===== config.mk =====
export PLATFORM = ihp-sg13g2
export DESIGN_NAME = upuart_tx_ctrl
export DESIGN_NICKNAME = d
export VERILOG_FILES = /design/src/rtl/upuart_pkg.sv /design/src/rtl/upuart_baud_tick.sv /design/src/rtl/upuart_tx_ctrl.sv
export SDC_FILE = /design/constraint.sdc
export NUM_CORES = 1
export LEC_CHECK = 0
export BUFFER_PORTS_ARGS = -buffer_cell sg13g2_buf_2
export CORE_AREA = 20 20 126 181
export DETAILED_ROUTE_END_ITERATION = 7
export DIE_AREA = 0 0 146 201
export REMOVE_ABC_BUFFERS = 1
export SETUP_SLACK_MARGIN = 0.02
export SLEW_MARGIN = 10
export SYNTH_ARGS = -nofsm -noshare
export SYNTH_HDL_FRONTEND = slang
export SYNTH_SLANG_ARGS = --single-unit

===== constraint.sdc =====
create_clock -name clk -period 3.17 [get_ports clk]
set_clock_uncertainty 0.1 [all_clocks]
set_input_delay 0.1585 -clock clk [delete_from_list [all_inputs] [get_ports clk]]
set_output_delay 0.1585 -clock clk [all_outputs]
set_load 0.05 [all_outputs]

===== src/rtl/upuart_pkg.sv =====
// Shared definitions for the UART transmit controller: state encoding,
// default widths, and a bit-index width helper.
`timescale 1ns/1ps
package upuart_pkg;

   localparam int UPUART_FIFO_WIDTH  = 8;
   localparam int UPUART_DIVDR_WIDTH = 16;

   typedef enum logic [2:0] {
      ST_IDLE   = 3'd0,
      ST_START  = 3'd1,
      ST_DATA   = 3'd2,
      ST_PARITY = 3'd3,
      ST_STOP   = 3'd4
   } upuart_tx_state_t;

   // Width of a bit index able to address w positions (at least one bit).
   function automatic int idx_width(input int w);
      return (w > 1) ? $clog2(w) : 1;
   endfunction

endpackage


===== src/rtl/upuart_baud_tick.sv =====
// Bit-period down-counter: loads a period value at the start of each bit
// and counts down to zero; o_tick marks the final cycle of the bit.
`timescale 1ns/1ps
module upuart_baud_tick
   import upuart_pkg::*;
#(
   parameter int CNT_W = UPUART_DIVDR_WIDTH
) (
   input  logic             clk,
   input  logic             nrst,
   input  logic             i_load,
   input  logic [CNT_W-1:0] i_load_val,
   output logic             o_tick
);

   logic [CNT_W-1:0] r_cnt;

   // Reload at each bit start, otherwise count down and hold at zero.
   always_ff @(posedge clk or negedge nrst) begin
      if (!nrst) begin
         r_cnt <= '0;
      end else if (i_load) begin
         r_cnt <= i_load_val;
      end else if (r_cnt != '0) begin
         r_cnt <= r_cnt - 1'b1;
      end
   end

   assign o_tick = (r_cnt == '0);

endmodule


===== src/rtl/upuart_tx_ctrl.sv =====
// UART transmit controller fed by a first-word fall-through FIFO.
// Frame: start bit, FIFO_WIDTH data bits LSB first, optional even parity,
// one stop bit. Back-to-back characters are sent with no idle gap.
// Optional feature: define UPUART_TX_PARITY_EN to insert an even parity bit.
`timescale 1ns/1ps
module upuart_tx_ctrl
   import upuart_pkg::*;
#(
   parameter int FIFO_WIDTH  = UPUART_FIFO_WIDTH,
   parameter int DIVDR_WIDTH = UPUART_DIVDR_WIDTH
) (
   input  logic                   clk,
   input  logic                   nrst,
   input  logic [DIVDR_WIDTH-1:0] count,
   input  logic                   tx_fifo_empty,
   input  logic [FIFO_WIDTH-1:0]  tx_fifo_data,
   output logic                   tx_fifo_rd,
   output logic                   tx,
   output logic                   busy
);

   localparam int             IDX_W    = idx_width(FIFO_WIDTH);
   localparam logic [IDX_W-1:0] LAST_IDX = IDX_W'(FIFO_WIDTH - 1);

   upuart_tx_state_t       r_state;
   logic [FIFO_WIDTH-1:0]  r_data;
   logic [DIVDR_WIDTH-1:0] r_count;
   logic [IDX_W-1:0]       r_idx;
   logic                   r_tx;
   logic                   r_busy;
   logic                   r_armed;
`ifdef UPUART_TX_PARITY_EN
   logic                   r_par;
`endif

   logic                   w_tick;
   logic                   w_pop;
   logic                   w_load;
   logic [DIVDR_WIDTH-1:0] w_load_val;
   logic [IDX_W-1:0]       w_idx_inc;

   // The pop has to coincide with the cycle the head word is observed, so it
   // is decoded from registered state rather than registered itself.
   // r_armed keeps the first cycle after reset release free of pops.
   assign w_pop = r_armed & ~tx_fifo_empty &
                  ((r_state == ST_IDLE) | ((r_state == ST_STOP) & w_tick));

   // A new bit starts on every pop and on every bit end inside a frame.
   assign w_load     = w_pop | ((r_state != ST_IDLE) & w_tick);
   assign w_load_val = w_pop ? count : r_count;
   assign w_idx_inc  = r_idx + IDX_W'(1);

   upuart_baud_tick #(
      .CNT_W (DIVDR_WIDTH)
   ) u_baud_tick (
      .clk        (clk),
      .nrst       (nrst),
      .i_load     (w_load),
      .i_load_val (w_load_val),
      .o_tick     (w_tick)
   );

   // Frame sequencer; tx and busy are registered alongside the state.
   always_ff @(posedge clk or negedge nrst) begin
      if (!nrst) begin
         r_state <= ST_IDLE;
         r_data  <= '0;
         r_count <= '0;
         r_idx   <= '0;
         r_tx    <= 1'b1;
         r_busy  <= 1'b0;
         r_armed <= 1'b0;
`ifdef UPUART_TX_PARITY_EN
         r_par   <= 1'b0;
`endif
      end else begin
         r_armed <= 1'b1;
         if (w_pop) begin
            // Capture character and divider together; later divider changes
            // wait for the next character.
            r_data  <= tx_fifo_data;
            r_count <= count;
`ifdef UPUART_TX_PARITY_EN
            r_par   <= ^tx_fifo_data;
`endif
            r_state <= ST_START;
            r_tx    <= 1'b0;
            r_busy  <= 1'b1;
         end else begin
            case (r_state)
               ST_IDLE: begin
                  r_tx   <= 1'b1;
                  r_busy <= 1'b0;
               end
               ST_START: begin
                  if (w_tick) begin
                     r_state <= ST_DATA;
                     r_idx   <= '0;
                     r_tx    <= r_data[0];
                  end
               end
               ST_DATA: begin
                  if (w_tick) begin
                     if (r_idx == LAST_IDX) begin
`ifdef UPUART_TX_PARITY_EN
                        r_state <= ST_PARITY;
                        r_tx    <= r_par;
`else
                        r_state <= ST_STOP;
                        r_tx    <= 1'b1;
`endif
                     end else begin
                        r_idx <= w_idx_inc;
                        r_tx  <= r_data[w_idx_inc];
                     end
                  end
               end
`ifdef UPUART_TX_PARITY_EN
               ST_PARITY: begin
                  if (w_tick) begin
                     r_state <= ST_STOP;
                     r_tx    <= 1'b1;
                  end
               end
`endif
               ST_STOP: begin
                  if (w_tick) begin
                     r_state <= ST_IDLE;
                     r_tx    <= 1'b1;
                     r_busy  <= 1'b0;
                  end
               end
               default: begin
                  r_state <= ST_IDLE;
                  r_tx    <= 1'b1;
                  r_busy  <= 1'b0;
               end
            endcase
         end
      end
   end

   assign tx_fifo_rd = w_pop;
   assign tx         = r_tx;
   assign busy       = r_busy;

endmodule


==> results.json <==
{
  "yosysWarnings": 1,
  "fin_crit_sh_pct": 63.5,
  "busiest_layer": "Metal2",
  "power_frac_seq_pct": 62.8,
  "drc": 0,
  "fin_ws_ps": 1160,
  "maxCapViolCount": 0,
  "holdWs_ps": 71.9,
  "multiInputGateArea_um2": 2240,
  "drive_gt1_share_pct": 12.2,
  "period_minus_slack_ps": 2010,
  "path_max_fanout": 8,
  "gr-usage-metal2_pct": 13.8,
  "htreeDepth": 3,
  "worst_pin_slew_ps": 379,
  "cts_root_buf": "buf_8",
  "cts_hold_buf": 0,
  "first_pass_iters": 4,
  "p_comb_share_pct": 17.5,
  "required_ps": 3100,
  "final_cell_mix": "49 x dfrbpq_1, 34 x nor2_1, 29 x buf_2",
  "rows": 41,
  "powerDensity_nw_per_um2": 348,
  "crit_arrival_ps": 1940,
  "synth.ff_latch_count": 49,
  "synth-compound-area-share_pct": 11.3,
  "syn_avg_cell_area_um2": 16.7,
  "grt_max_degree": 9,
  "min_path_type": "primary input to flip-flop",
  "muxShareOfSynthArea_pct": 6.67,
  "num_vias": 2295,
  "clk_latency_ps": 180,
  "timing.setup.tns_ps": 0,
  "dp_cells": 329,
  "fin_util_pct": 33.2,
  "p_switching_mw": 0.419,
  "hold_violations": 0,
  "clkSlewWorstSetupHoldPaths_ps": 30,
  "synth_area_um2": 4900,
  "vias_per_cell": 6.65,
  "ff_latch_area_um2": 2400,
  "cts_resized": 0,
  "start_util_pct": 29.9,
  "place_area_um2": 5180,
  "routed_wl_mm": 9.33,
  "grtUsagemetal4_pct": 0,
  "crit_type": "flip-flop to flip-flop",
  "cts_inserted_buffers": 9,
  "stdcell_area_um2": 5430,
  "grt_pass1_vias": 2343,
  "synth_xor_area_share_pct": 1.19,
  "drt-wirelength-per-cell_um": 27.0,
  "cts_setup_buffers": 0,
  "clkSinkCount": 49,
  "power.static_leakage_nw": 699,
  "synth.distinct_cells": 30,
  "gr-usage-metal3_pct": 5.94,
  "rsz0062_at_grt": "no",
  "diodes": 0,
  "final_common_cell": "dfrbpq_1",
  "syn2layout_area_growth_pct": 10.9,
  "ir_drop_mv": 2.73,
  "grt_pass1_wl_mm": 15.0,
  "fin_nets": 367,
  "p_int_mw": 1.47,
  "num_tap_cells": 0,
  "detail-route-antenna-nets": 0,
  "ys_seq_area_share_pct": 49.0,
  "power.total_mw": 1.89,
  "setup_violations": 0,
  "place_ws_ps": 1150,
  "status": "finished clean",
  "gp_congestion": 0.479,
  "maxSlewViolCount": 0,
  "switching_share_pct": 22.1,
  "p_clk_share_pct": 19.7,
  "drv_fanout": 0,
  "max_slew_margin_pct": 84.9,
  "dp_hpwl_mm": 7.44,
  "startpoint_type": "flip-flop",
  "max_freq_ghz": 0.497,
  "first_iter_violations": 174,
  "netlist_instances": 294,
  "grtUsageTotal_pct": 4.67,
  "stdcell_count": 345,
  "antenna_found_initial": 0,
  "gr-total-overflow": 0,
  "cts_tree": "built",
  "die_x_um": 146,
  "coreArea_um2": 16400,
  "fillerInstances": 1115,
  "dieArea_um2": 29300,
  "ios": 30,
  "synthSimpleGateAreaFrac_pct": 26.6,
  "portBuffers": 29,
  "end_kind": "flip-flop",
  "synth_comb_area_leader": "simple AND/OR/NAND/NOR gates",
  "clock_path_buffers": 2,
  "die_height_um": 201
}
[layout make-up]
| type | count | share of cell area [%] |
|---|---|---|
| sequential | 49 | 44.2 |
| multi-input combinational | 209 | 41.3 |
| timing repair buffer | 52 | 7.92 |
| clock buffer | 9 | 3.91 |
| inverter | 18 | 1.80 |
| clock inverter | 7 | 0.702 |
| tie | 1 | 0.134 |
[registers in the layout, summed over array words and instances (netlist names)]
register and cells:
tx 1, r_idx 3, r_state 3, r_armed 1
r_data 8, busy 1, r_count 16, u_baud_tick.r_cnt 16
[synthesized netlist by cell type]
cell      count  share of area [%]
a21o_1        2               0.52
buf_1         6               0.89
nand4_1       5                1.1
mux2_1       18                6.7
nor2_1       34                5.0
nand3_1      10                1.9
xnor2_1       2               0.59
nor4_1       14                3.1
and4_1        4                1.2
xor2_1        2               0.59
nor2b_1       7                1.3
nor3_1       10                1.9
buf_4         1               0.30
nor3_2        2               0.67
a221oi_1     14                4.1
nand2b_1      7                1.3
nand2_1      10                1.5
tiehi         1               0.15
or4_1         2               0.59
a21oi_1      14                2.6
and2_1       14                2.6
a22oi_1       4               0.89
buf_2        10                1.9
dfrbpq_1     49                 49
or2_1         3               0.56
nor4_2        2               0.89
nand3b_1      2               0.52
inv_1        18                2.0
and3_1       10                2.6
o21ai_1      17                3.1
[critical path, stage by stage (launching register included)]
cell and delay, ps:
dfrbpq_1 220, nor4_2 320, nand4_1 390, o21ai_1 310, buf_1 200, a221oi_1 140
a221oi_1 190
[logic make-up (layout without fill, tap and decap cells)]
logic type,after synthesis,after routing
other,1,1
buffers and inverters,35,86
flip-flops,49,49
XOR/XNOR,4,4
multiplexers,18,18
AND/OR/NAND/NOR,136,136
AO/OA/AOI/OAI,51,51
[path summary, 6_finish.rpt]
check | slack (ps) | depth (start not counted) | start | endpoint
max | 1160 | 6 | u_baud_tick.r_cnt[0] | u_baud_tick.r_cnt[8]
min reg2reg | 210 | 2 | tx | tx
max reg2reg | 1160 | 6 | u_baud_tick.r_cnt[0] | u_baud_tick.r_cnt[8]
min in group asynchronous | 80 | 1 | nrst | r_data[2]
min | 70 | 2 | tx_fifo_data[2] | r_data[2]
max in group asynchronous | 2100 | 4 | nrst | r_count[4]
[power by group through the flow]
stage	clock network [mW]	registers, mW	logic, mW
after floorplan	0	1.17	0.239
after global placement	0	1.19	0.324
after detailed placement	0	1.19	0.334
after CTS	0.382	1.19	0.334
after global routing	0.406	1.21	0.374
final	0.372	1.19	0.331
[layer usage]
layer / routed length, um / share of wire [%] / vias up
Metal1: - / - / 1192
Metal2: 5570 / 60 / 1042
Metal3: 3440 / 37 / 61
Metal4: 313 / 3.4 / 0
Metal5: 0 / 0 / -
Note: power is estimated with default switching activity, not from simulation.
